File: config.mk
export PLATFORM = asap7
export DESIGN_NAME = booth_seq_ctrl
export DESIGN_NICKNAME = d
export VERILOG_FILES = /design/src/rtl/booth_seq_ctrl.sv
export SDC_FILE = /design/constraint.sdc
export NUM_CORES = 1
export LEC_CHECK = 0
export BUFFER_PORTS_ARGS = -buffer_cell BUFx2_ASAP7_75t_R
export CAP_MARGIN = 10
export CORE_MARGIN = 2
export CORE_UTILIZATION = 60
export CORNER = BC
export CTS_BUF_LIST = BUFx4_ASAP7_75t_R BUFx8_ASAP7_75t_R BUFx16f_ASAP7_75t_R
export DETAILED_ROUTE_END_ITERATION = 6
export PLACE_DENSITY_LB_ADDON = 0.08
export SETUP_SLACK_MARGIN = 40.0
export SYNTH_ARGS = -nofsm -noshare
export SYNTH_HDL_FRONTEND = slang
export SYNTH_SLANG_ARGS = --single-unit
File: constraint.sdc
# times in ps, capacitances in fF
create_clock -name clk -period 700 [get_ports clk]
set_input_delay 210 -clock clk [delete_from_list [all_inputs] [get_ports clk]]
set_output_delay 210 -clock clk [all_outputs]
set_load 2 [all_outputs]
File: src/rtl/booth_seq_ctrl.sv
// booth_seq_ctrl: iterative radix-4 Booth multiplier sequencer.
// Recodes one Booth triplet of the multiplier per clock and accumulates the
// matching partial product (0, +-X, +-2X) into a 2W-bit product.
module booth_seq_ctrl #(
    parameter int W = 32
) (
    input  logic           clk,
    input  logic           rst_n,
    input  logic           in_valid,
    output logic           in_ready,
    input  logic [W-1:0]   x,
    input  logic [W-1:0]   y,
    input  logic           signed_mode,
    input  logic           flush,
    output logic           busy,
    output logic           out_valid,
    input  logic           out_ready,
    output logic [2*W-1:0] product
);
    localparam int PW = 2 * W;
    localparam int CW = $clog2(W / 2 + 2);

    typedef enum logic [1:0] {
        IDLE = 2'd0,
        RUN  = 2'd1,
        DONE = 2'd2
    } state_t;

    state_t        state;
    // Multiplicand, already extended to 2W and pre-shifted by 2*cnt so the
    // per-cycle shift of the partial product is a fixed 2-bit move.
    logic [PW-1:0] xs;
    // Multiplier {ext, ext, y, y[-1]}; shifted right by 2 each cycle so the
    // current triplet is always ye[2:0]. The duplicated ext bit supplies the
    // top of the extra unsigned-mode triplet.
    logic [W+2:0]  ye;
    logic [PW-1:0] acc;
    logic [CW-1:0] cnt;
    logic [CW-1:0] cnt_last;
    logic [PW-1:0] pp;
    logic [PW-1:0] acc_nxt;
    logic          ext;

    assign ext = signed_mode & y[W-1];

    // Booth digit select: partial product for the current triplet
    always_comb begin
        pp = '0;
        case (ye[2:0])
            3'b001, 3'b010: pp = xs;
            3'b011:         pp = {xs[PW-2:0], 1'b0};
            3'b100:         pp = -{xs[PW-2:0], 1'b0};
            3'b101, 3'b110: pp = -xs;
            default:        pp = '0;
        endcase
        acc_nxt = acc + pp;
    end

    // Sequencer FSM with registered handshake outputs and datapath state
    always_ff @(posedge clk or negedge rst_n) begin
        if (!rst_n) begin
            state     <= IDLE;
            in_ready  <= 1'b1;
            busy      <= 1'b0;
            out_valid <= 1'b0;
            product   <= '0;
            xs        <= '0;
            ye        <= '0;
            acc       <= '0;
            cnt       <= '0;
            cnt_last  <= '0;
        end else if (flush) begin
            // Abort wins over everything; an operand offered now is dropped
            state     <= IDLE;
            in_ready  <= 1'b1;
            busy      <= 1'b0;
            out_valid <= 1'b0;
            product   <= '0;
            acc       <= '0;
            cnt       <= '0;
        end else begin
            case (state)
                IDLE: begin
                    if (in_valid) begin
                        xs       <= signed_mode ? {{(PW-W){x[W-1]}}, x} : {{(PW-W){1'b0}}, x};
                        ye       <= {ext, ext, y, 1'b0};
                        acc      <= '0;
                        cnt      <= '0;
                        // Unsigned needs one extra triplet to absorb y[W-1]
                        cnt_last <= signed_mode ? CW'(W/2 - 1) : CW'(W/2);
                        state    <= RUN;
                        in_ready <= 1'b0;
                        busy     <= 1'b1;
                    end
                end
                RUN: begin
                    acc <= acc_nxt;
                    xs  <= {xs[PW-3:0], 2'b00};
                    ye  <= {ye[W+2], ye[W+2], ye[W+2:2]};
                    cnt <= cnt + 1'b1;
                    if (cnt == cnt_last) begin
                        state     <= DONE;
                        busy      <= 1'b0;
                        out_valid <= 1'b1;
                        product   <= acc_nxt;
                    end
                end
                DONE: begin
                    if (out_ready) begin
                        state     <= IDLE;
                        out_valid <= 1'b0;
                        in_ready  <= 1'b1;
                    end
                end
                default: begin
                    state     <= IDLE;
                    in_ready  <= 1'b1;
                    busy      <= 1'b0;
                    out_valid <= 1'b0;
                end
            endcase
        end
    end
endmodule

# After elaboration in Yosys (flattened, before gate mapping)
# Index checks and enable logic that the tools add are counted.
[word_totals] register_bits=242 inputBits=70 out_inout_bits=67 elab_cells=83
[op_classes] addsub=4 eq_ne=16 n_mux=33 bitwise=3 reduce_logical=16
[op_table] operator="64-bit two-way mux" count=7
[op_table] operator="64-bit case mux with 2 select lines" count=2
[op_table] operator="64-bit case mux with 4 select lines" count=1
[op_table] operator="64-bit negation" count=2
[op_table] operator="35-bit case mux with 2 select lines" count=1
[op_table] operator="64-bit adder" count=1
[op_table] operator="35-bit two-way mux" count=1
[op_table] operator="3-bit AND reduction" count=6
[op_table] operator="5-bit two-way mux" count=3
[op_table] operator="5-bit case mux with 2 select lines" count=1
[op_table] operator="3-bit equality test, second input constant" count=3
[op_table] operator="1-bit two-way mux" count=9
[op_table] operator="3-bit inequality test, second input constant" count=3
[op_table] operator="1-bit case mux with 3 select lines" count=3
[op_table] operator="2-bit two-way mux" count=4
[op_table] operator="2-bit inequality test, second input constant" count=4
[op_table] operator="3-bit by 2-bit equality test with 1-bit output, second input constant" count=2
[op_table] operator="2-bit case mux with 3 select lines" count=1
[op_table] operator="2-bit nonzero test" count=3
[op_table] operator="5-bit by 1-bit adder with 5-bit output, second input constant" count=1
[op_table] operator="5-bit equality test" count=1
[op_table] operator="2-bit AND reduction" count=2
[op_table] operator="4-bit AND reduction" count=1
[op_table] operator="2-bit OR reduction" count=2
[op_table] operator="other kinds (7)" count=8

# Longest topological paths before layout
# Gate-level depths: netlist of run 1.
[logic_depth] word_depth=7 mapped_depth=20 mapped_depth_nobuf=16

# Worst setup path before layout of run 1
# No wires, ideal clock.
[synth_path] kind="register -> register" from="reg xs[17]" to="reg acc[53]" setup_time_ps=15.3 arrival_ps=423.2 required_ps=684.7 path_slack_ps=261.5 path_stages_with_launch=16 period_less_slack_ps=438.5 path_cell_list="DFFASRHQNx1 BUFx3 AND5x2 AND4x1 AND3x1 XNOR2x2 AOI221x1 XNOR2x2 OR4x1 OR4x1 AO21x1 OA211x2 BUFx6f OA211x2 OR3x1 NAND3x1"
[synth_via] elab_chain_cells=5
[synth_lines] element="start, declared" line="32" rtl="logic [PW-1:0] xs;"
[synth_lines] element="start signal, assigned" line="85" rtl="xs <= signed_mode ? {{(PW-W){x[W-1]}}, x} : {{(PW-W){1'b0}}, x};"
[synth_lines] element="start signal, assigned" line="98" rtl="xs <= {xs[PW-3:0], 2'b00};"
[synth_lines] element="64-bit negation (on tied branches)" line="53, 52"
[synth_lines] element="64-bit case mux with 4 select lines *" line="49" rtl="case (ye[2:0])"
[synth_lines] element="64-bit adder *" line="56" rtl="acc_nxt = acc + pp;"
[synth_lines] element="64-bit case mux with 2 select lines *" line="82" rtl="case (state)"
[synth_lines] element="64-bit two-way mux *" line="72" rtl="end else if (flush) begin"
[synth_lines] element="end signal, assigned" line="97" rtl="acc <= acc_nxt;"
[synth_lines] element="end, declared" line="37" rtl="logic [PW-1:0] acc;"
# Every way passes the cells marked *; elsewhere a longest branch is shown, timed or not.
# A chain may end at the register's enable or synchronous reset.

# Worst setup path after layout of run 1
[layout_path] from="reg ye[2]" to="reg acc[53]"
[layout_via] elab_chain_cells=6
[layout_lines] element="start, declared" line="36" rtl="logic [W+2:0] ye;"
[layout_lines] element="start signal, assigned" line="86" rtl="ye <= {ext, ext, y, 1'b0};"
[layout_lines] element="start signal, assigned" line="99" rtl="ye <= {ye[W+2], ye[W+2], ye[W+2:2]};"
[layout_lines] element="3-bit equality test, or another cell as far along" line="49"
[layout_lines] element="2-bit OR reduction" line="49"
[layout_lines] element="64-bit case mux with 4 select lines *" line="49"
[layout_lines] element="64-bit adder *" line="56"
[layout_lines] element="64-bit case mux with 2 select lines *" line="82"
[layout_lines] element="64-bit two-way mux *" line="72"
# Marks and branches as above.

==> results of run 1 <==
## synth_stat cells, types with 6 or more instances
| cell type | number |
|---|---|
| AND2x2 | 92 |
| AND3x1 | 107 |
| AND4x1 | 89 |
| AND5x1 | 35 |
| AO211x2 | 6 |
| AO21x1 | 157 |
| AO221x1 | 20 |
| AO22x1 | 6 |
| AO31x2 | 18 |
| AO32x1 | 45 |
| AOI211x1 | 27 |
| AOI21x1 | 109 |
| AOI221x1 | 21 |
| AOI22x1 | 6 |
| BUFx2 | 160 |
| BUFx3 | 25 |
| BUFx6f | 13 |
| DFFASRHQNx1 | 239 |
| INVx1 | 186 |
| MAJx2 | 43 |
| NAND2x1 | 140 |
| NAND3x1 | 41 |
| NOR2x1 | 73 |
| NOR3x1 | 21 |
| OA211x2 | 107 |
| OA21x2 | 127 |
| OA222x2 | 9 |
| OA22x2 | 7 |
| OA31x2 | 34 |
| OAI21x1 | 90 |
| OAI22x1 | 45 |
| OR2x2 | 65 |
| OR3x1 | 107 |
| OR4x1 | 54 |
| OR5x1 | 8 |
| XNOR2x2 | 118 |
| XOR2x2 | 21 |
## worst max-delay path, stage by stage (launching register included)
cell         delay [ps]
DFFASRHQNx1          46
BUFx6f               26
NAND2x1              77
BUFx3                39
OA222x2              34
AND3x1               24
AND2x2               18
XNOR2x2              32
OR4x1                34
OR4x1                31
AO21x1               17
OA211x2              33
OA211x2              32
OR3x1                24
NAND3x1              13
## kinds of logic (layout without fill, tap and decap cells)
kind of cell,after synthesis,after routing
fa+ha+maj,44,44
buf+inv,387,368
other cells,1,239
xor+xnor,147,147
flops,239,239
simple gates,848,848
compound gates,847,847
## flip-flops by register name (all words and copies together) (netlist names)
| register | count |
|---|---|
| out_valid | 1 |
| cnt_last | 2 |
| in_ready | 1 |
| acc | 64 |
| state | 2 |
| busy | 1 |
| cnt | 5 |
| product | 64 |
| xs | 64 |
| ye | 35 |
## area by class of cell
| cell class | instances | area share, % |
|---|---|---|
| multi-input combinational | 1886 | 62.2 |
| tie | 239 | 2.97 |
| sequential | 239 | 25.8 |
| inverter | 186 | 2.31 |
| timing repair buffer | 157 | 3.45 |
| clock buffer | 19 | 1.40 |
| clock inverter | 6 | 0.518 |
| tap | 172 | 1.43 |
## metal layers
layer	global-route usage, %	vias to the layer above	part of all wire [%]
M4	3.55	147	16
M5	1.41	4	1.7
M1	-	9414	-
M3	23.2	2297	45
M7	0.0146	-	0
M6	0	0	0.012
M2	33.5	15000	38
## stage by stage
step           setup slack [ps]  hold slack (ps)
3_5_place_dp                166             37.9
5_1_grt                     139             39.5
4_1_cts                     164             38.4
3_3_place_gp                170             37.5
2_1_floorplan               262             36.5
6_report                    138             38.2
## worst max path at each step
stage / from / end / slack [ps] / cells past startpoint
final: ye[2] / acc[53] / 138 / 14
after global routing: ye[0] / acc[52] / 139 / 13
after CTS: ye[0] / acc[52] / 164 / 13
after detailed placement: ye[0] / acc[60] / 166 / 13
after global placement: ye[0] / acc[60] / 170 / 13
after floorplan: xs[17] / acc[53] / 262 / 15
## power groups by stage
stage / Combinational [uW] / Clock (uW) / Sequential (uW)
final: 2430 / 409 / 871
after global routing: 2510 / 426 / 880
after CTS: 2400 / 411 / 866
after detailed placement: 2400 / 0 / 875
after global placement: 2380 / 0 / 872
after floorplan: 2230 / 0 / 753
==> flow_summary.yaml, run 1 <==
clock_tree:
  h-tree-depth: 1
  clk_path_buf_depth: 3
  cts_sinks: 239
  cts_root_buffer: "BUFx8"
  insertion_delay_ps: 67
  postCtsSetupRepairBufs: 0
  tritoncts: "done"
  cts.hold.buffers_added: 0
  numCtsBuffers: 15
  clk_pin_slew_worst_paths_ps: 14
  post_cts_resized: 0
logic_synthesis:
  synth_comb_area_leader: "compound AO/OA/AOI/OAI gates"
  synth.area.top_cells: "DFFASRHQNx1 27%, XNOR2x2 5.7%, AO21x1 4.1%"
  synth-seq-area-share_pct: 27.2
  synth_compound_area_share_pct: 31.7
  synthSimpleGateAreaFrac_pct: 25.0
  synth.avg_cell_area_sq_um: 0.133
  ys_ff_latch: 239
  async_reset_ff_share_pct: 100
  synth_top_area_cell: "DFFASRHQNx1"
  ys.flop_type: "DFFASRHQNx1"
  yosys_warnings: 1
  ys_types: 54
  synth-xor-area-share_pct: 7.10
  syn-instance-count: 2513
  synthAdderAreaFrac_pct: 1.75
  synthesis.area_sq_um: 333
  synth.top_cell.area_share_pct: 27.2
grt:
  grt_pass1_vias: 22100
  grt_usage_pct: 12.6
  grt_start_max_net_pins: 119
  grt_pass1_wl_um: 12600
  grt_overflow: 0
worst_setup_path:
  criticalPathCategory: "reg -> reg"
  cp_max_fo: 77
  r2r-start: "ye[2]"
  rrSetupSlack_ps: 138
  crit_arrival_ps: 615
  reg2regPathDepth: 14
  end_kind: "register"
  start_kind: "register"
  required_ps: 752
  r2r-end: "acc[53]"
sta:
  max_slew_margin_pct: 20.0
  post-route-period-util_pct: 80.4
  clock-skew-final_ps: 7.06
  worst_pin_slew_ps: 256
  period_needed_ps: 562
  final-hold-violation-count: 0
  fmax_mhz: 1780
  setup_viol: 0
  rsz0062_at_grt: "false"
  finalSetupTns_ps: 0
  slew_violations: 0
hold_path:
  hold_depth: 1
  hold_class: "reg -> reg"
  worstHoldStart: "product[36]"
  hold_end: "product[36]"
finish:
  diodes: 0
  multi_input_area_sq_um: 219
  fin_cells: 2904
  drive_above_1_share_pct: 31.5
  final_cell_mix: "239 x DFFASRHQNx1, 239 x TIEHIx1, 186 x INVx1, 156 x AO21x1, 139 x NAND2x1"
  finalInstanceArea_sq_um: 352
  area_delta_synth_final_pct: 5.49
  final_nets: 2795
  final_util_pct: 64.5
  fill_cells: 2933
  ff_latch_area_sq_um: 90.6
floorplanning:
  die-height_um: 27.6
  io_pins: 137
  fp-row-count: 86
  core_sq_um: 545
  die_x_um: 27.6
  dieArea_sq_um: 760
  start_util_pct: 61.1
power:
  netSwitchingPower_uw: 1780
  clkPwrFrac_pct: 11.0
  internal_power_uw: 1930
  share_comb_of_total_power_pct: 65.5
  p_leak_uw: 0.195
  seq_power_share_pct: 23.5
  finalPower_uw: 3710
  netSwitchingFraction_pct: 47.9
  p_per_area_mw_per_mm2: 10500
  peakVddDrop_v: 0.00308
placed_design:
  dp.cells: 2879
  dpl.hpwl_um: 6500
  place_area_sq_um: 345
  gp_congestion: 0.643
  io_buffers: 136
status:
  status: "finished clean"
detailed_routing:
  route.m4.wl_um: 1320
  drt-m2-wl_um: 3210
  drtPass1Iterations: 4
  wl_per_cell_um: 2.91
  route.detailed.drc: 0
  drt_iter0_drc: 913
  avgViaCountPerCell: 9.25
  via_count: 26900
  ant_nets: 0
  wl_m3_um: 3770
  drt_wl_total_um: 8440
flow_run:
  maxCapViolations: 0
Note: power is estimated with default switching activity, not from simulation.
==> run 2: changes to the inputs <==
==> constraint.sdc (replaced) <==
# times in ps, capacitances in fF
create_clock -name clk -period 560 [get_ports clk]
set_input_delay 168 -clock clk [delete_from_list [all_inputs] [get_ports clk]]
set_output_delay 168 -clock clk [all_outputs]
set_load 2 [all_outputs]
==> flow_summary.yaml, run 2 (same netlist as run 1, synthesis figures left out) <==
status:
  status: "finished clean"
power:
  finalPower_uw: 4640
  p_per_area_mw_per_mm2: 13100
  peakVddDrop_v: 0.00390
  p_leak_uw: 0.197
placed_design:
  gp_congestion: 0.639
  dpl.hpwl_um: 6650
  preCtsSetupSlack_ps: 63.9
  io_buffers: 136
hold_path:
  hold_end: "product[6]"
  worstHoldStart: "product[6]"
  hold_class: "reg -> reg"
  hold_depth: 1
finish:
  final_util_pct: 64.7
  final_nets: 2818
  drive_above_1_share_pct: 32.1
  area_delta_synth_final_pct: 5.90
  final_cell_mix: "239 x DFFASRHQNx1, 239 x TIEHIx1, 186 x INVx1, 156 x AO21x1, 139 x NAND2x1"
  reg_top3: "acc (64), product (64), xs (64)"
  diodes: 0
detailed_routing:
  ant_nets: 0
  via_count: 27000
  drt_iter0_drc: 826
  wl_per_cell_um: 2.92
  avgViaCountPerCell: 9.21
  drtPass1Iterations: 4
  route.detailed.drc: 0
  drt_wl_total_um: 8560
clock_tree:
  tritoncts: "done"
  cts_root_buffer: "BUFx8"
  numCtsBuffers: 14
  clk_path_buf_depth: 3
  clk_pin_slew_worst_paths_ps: 14
  cts_sinks: 239
  insertion_delay_ps: 67
  cts.hold.buffers_added: 0
  post_cts_resized: 0
  postCtsSetupRepairBufs: 0
  h-tree-depth: 1
floorplanning:
  start_util_pct: 61.1
  die-height_um: 27.6
  dieArea_sq_um: 760
  core_sq_um: 545
  die_x_um: 27.6
  io_pins: 137
  fp-row-count: 86
grt:
  grt_pass1_wl_um: 12700
  grt_start_max_net_pins: 94
  grt_pass1_vias: 22500
  grt_usage_pct: 12.8
  grt_overflow: 0
sta:
  rsz0062_at_grt: "false"
  final-hold-violation-count: 0
  period_needed_ps: 511
  slew_violations: 0
  finalSetupTns_ps: 0
  clock-skew-final_ps: 6.31
  worst_pin_slew_ps: 240
  post-route-period-util_pct: 91.3
  max_slew_margin_pct: 25.1
  setup_viol: 0
  fmax_mhz: 1960
  fin_ws_ps: 49.0
worst_setup_path:
  cp_max_fo: 22
  required_ps: 609
  crit_arrival_ps: 560
  r2r-end: "product[58]"
  reg2regPathDepth: 13
  r2r-start: "xs[3]"
  cp-startpoint: "xs[3]"
  rrSetupSlack_ps: 49
  start_kind: "register"
  end_kind: "register"
  criticalPathCategory: "reg -> reg"
flow_run:
  maxCapViolations: 0
[run 2: cell types whose count changed in the layout (fill, tap and decap cells not counted), sizes merged]
cell     previous run  this run
BUF               176       198
CKINVDC             5         3
INV               187       189
[run 2: per-stage QoR]
step	instance area, sq um	instances	hold slack, ps
floorplan	344	2751	36.5
global placement	347	2903	37.6
detailed placement	347	2903	38.2
CTS	353	2926	38.3
global route	353	2926	39.3
finish	353	2926	38.1
[run 2: how the worst max path moves through the flow]
stage | slack, ps | end | depth (start not counted)
finish | 49 | product[58] | 13
global route | 44 | acc[60] | 14
CTS | 59 | product[58] | 13
detailed placement | 64 | product[58] | 13
global placement | 68 | acc[60] | 14
floorplan | 122 | acc[53] | 15
[run 2: final cells by class]
type                       count  area, sq um
clock buffer                  17         4.58
clock inverter                 6         1.25
fill                        2961          192
inverter                     186         8.14
multi-input combinational   1886          219
sequential                   239         90.6
tap                          172         5.02
tie                          239         10.5
timing repair buffer         181         14.4
[run 2: power breakdown]
group / total [uW] / internal (uW) / switching (uW) / leakage, uW
Combinational: 3090 / 1370 / 1720 / 0.165
Sequential: 1070 / 797 / 270 / 0.0266
Clock: 478 / 237 / 241 / 0.00501
Total: 4640 / 2410 / 2230 / 0.197
[run 2: per-layer routing]
| layer | GRT usage, % | vias up | routed length (um) |
|---|---|---|---|
| M3 | 24.1 | 2249 | 3900 |
| M7 | 0.132 | - | 9 |
| M4 | 3.56 | 151 | 1290 |
| M1 | - | 9460 | - |
| M2 | 33.0 | 15100 | 3200 |
| M5 | 1.67 | 10 | 154 |
| M6 | 0 | 4 | 5 |
[run 2: worst max-delay path, stage by stage, from the launching register on]
cell         delay (ps)
DFFASRHQNx1          69
AND4x2               52
AND4x2               64
AND5x1               38
AO21x1               14
AOI221x1             19
XNOR2x2              39
OR4x1                38
OR4x1                29
OR5x1                38
AO31x2               22
NAND2x1              12
XNOR2x2              24
AO32x1               18
==> run 3: changes to the inputs <==
--- a/config.mk
+++ b/config.mk
@@ -5,6 +5,7 @@
 export SDC_FILE = /design/constraint.sdc
 export NUM_CORES = 1
 export LEC_CHECK = 0
+export ABC_AREA = 1
 export BUFFER_PORTS_ARGS = -buffer_cell BUFx2_ASAP7_75t_R
 export CAP_MARGIN = 10
 export CORE_MARGIN = 2
==> flow_summary.yaml, run 3 <==
status:
  status: "finished with violations"
  violations: "max-slew violations"
placed_design:
  dpl.hpwl_um: 6720
  io_buffers: 136
  gp_congestion: 0.660
grt:
  grt_pass1_vias: 22800
  grt_pass1_wl_um: 12500
  grt_start_max_net_pins: 99
  grt_usage_pct: 12.5
  grt_overflow: 0
power:
  peakVddDrop_v: 0.00392
  finalPower_uw: 4550
  p_per_area_mw_per_mm2: 12400
  p_leak_uw: 0.199
floorplanning:
  start_util_pct: 61.2
  io_pins: 137
  die_x_um: 27.9
  die-height_um: 27.9
  dieArea_sq_um: 776
  fp-row-count: 87
  core_sq_um: 558
worst_setup_path:
  start_kind: "register"
  crit_arrival_ps: 545
  r2r-start: "ye[2]"
  required_ps: 608
  end_kind: "register"
  criticalPathCategory: "reg -> reg"
  cp-startpoint: "ye[2]"
  cp_max_fo: 27
finish:
  ff_latch_area_sq_um: 90.6
  area_delta_synth_final_pct: 7.41
  multi_input_area_sq_um: 221
  final_cell_mix: "471 x NAND2x1, 442 x INVx1, 318 x NOR2x1, 295 x OAI21x1"
  reg_top3: "acc (64), product (64), xs (64)"
  drive_above_1_share_pct: 16.2
  diodes: 0
  final_common_cell: "NAND2x1"
  fill_cells: 3152
  final_nets: 3265
logic_synthesis:
  syn-instance-count: 2893
  async_reset_ff_share_pct: 100
  synthesis.area_sq_um: 341
  ys_ff_latch: 239
  synth.area.top_cells: "DFFASRHQNx1 27%, NAND2x1 12%, OAI21x1 10%"
  synth_top_area_cell: "DFFASRHQNx1"
  synthTopCellsByCount: "472 x NAND2x1, 445 x INVx1, 319 x NOR2x1"
  ys.flop_type: "DFFASRHQNx1"
  synth.top_cell.area_share_pct: 26.5
  synth.most_common_cell: "NAND2x1"
  synth.avg_cell_area_sq_um: 0.118
  synth-seq-area-share_pct: 26.5
  yosys_warnings: 1
  ys_types: 36
clock_tree:
  cts_sinks: 239
  numCtsBuffers: 15
  clk_pin_slew_worst_paths_ps: 14
  tritoncts: "done"
  cts_root_buffer: "BUFx8"
  post_cts_resized: 0
  clk_path_buf_depth: 3
  insertion_delay_ps: 68
  h-tree-depth: 1
sta:
  worst_pin_slew_ps: 326
  finalSetupTns_ps: 0
  fmax_mhz: 2010
  clock-skew-final_ps: 8.17
  period_needed_ps: 496
  rsz0062_at_grt: "false"
  slew_violations: 12
  max_slew_margin_pct: -2.01
  final-hold-violation-count: 0
  setup_viol: 0
  post-route-period-util_pct: 88.6
flow_run:
  maxCapViolations: 0
detailed_routing:
  avgViaCountPerCell: 7.71
  via_count: 26000
  drtPass1Iterations: 4
  drt_iter0_drc: 692
  drt_wl_total_um: 8240
  ant_nets: 0
  wl_per_cell_um: 2.44
  route.detailed.drc: 0
hold_path:
  hold_class: "reg -> reg"
  worstHoldStart: "ye[6]"
==> run 3: cell types whose count changed after synthesis, sizes merged, moves of 54 or more <==
cell and delta:
NAND2 +359, INV +266, NOR2 +261, OAI21 +205, XNOR2 -121, OA211 -107
OR3 -105, AOI21 +94, AND4 -89, XOR2 +83, BUF -78, AND3 -74
OA21 -73, OR4 -54
==> run 3: critical path, stage by stage (launching register included) <==
cell and delay [ps]:
DFFASRHQNx1 74, INVx1 31, AND3x2 31, INVx2 44, AO21x1 34, NAND3x1 18, FAx1 26, AOI21x1 21
OAI21x1 16, OA21x2 25, OAI21x1 21, AOI21x1 22, OAI21x1 21, AOI21x1 20, NOR2x1 18, NOR2x1 13
AOI21x1 11, NAND2x1 13, OAI21x1 10
==> run 3: metal layers <==
| metal | part of all wire [%] | up-vias | global-route usage [%] | wire, um |
|---|---|---|---|---|
| M1 | - | 9718 | - | - |
| M2 | 39 | 14300 | 32.4 | 3210 |
| M3 | 46 | 1847 | 23.9 | 3770 |
| M4 | 13 | 120 | 3.57 | 1090 |
| M5 | 2.0 | 4 | 1.43 | 162 |
| M6 | 0.073 | 0 | 0 | 6 |
| M7 | 0 | - | 0 | 0 |
==> run 3: power by group <==
group	internal [uW]	switching [uW]	total (uW)
sequential	782	215	998
combinational	1080	1980	3060
clock	245	243	488
==> run 3: final timing paths <==
path	end	slack, ps	cells after the start
worst max register to register	product[62]	64	18
min in group asynchronous	product[51]	116	1
max in group asynchronous	ye[29]	303	2
worst min-delay path	ye[6]	39	1
worst min register to register	ye[6]	39	1
worst max-delay path	product[62]	64	18
==> run 3: metrics by stage <==
stage	hold slack (ps)	std cells	cell area (sq um)	util [%]	worst slack, ps
finish	39.5	3375	367	65.7	63.7
global route	40.3	3375	367	65.7	51.0
CTS	39.5	3374	366	65.7	48.3
detailed placement	39.0	3350	361	64.6	52.2
global placement	38.2	3350	361	64.6	58.1
floorplan	36.2	3131	352	-	138
==> run 3: layout make-up <==
class                           instances  share of cell area (%)
Timing Repair Buffer                  169                    3.65
Sequential cell                       239                    24.7
Tap cell                              174                    1.38
Clock buffer                           18                    1.30
Multi-Input combinational cell       2078                    60.4
Clock inverter                          6                   0.266
Inverter                              452                    5.44
Tie cell                              239                    2.85
==> run 3: repair_timing <==
| item | in CTS | in global routing |
|---|---|---|
| endpoints found under the hold margin | 0 | 0 |
| endpoints found under the setup margin | 0 | 2 |
| setup buffers | 0 | 1 |
| hold buffers | 0 | 0 |
==> run 3: cell families after synthesis <==
group	synth area share [%]
AND/OR/NAND/NOR	29.4
flip-flops	26.5
other	0.0128
XOR/XNOR	5.12
buffers and inverters	8.62
AO/OA/AOI/OAI	30.1
adder cells (fa/ha/maj)	0.214
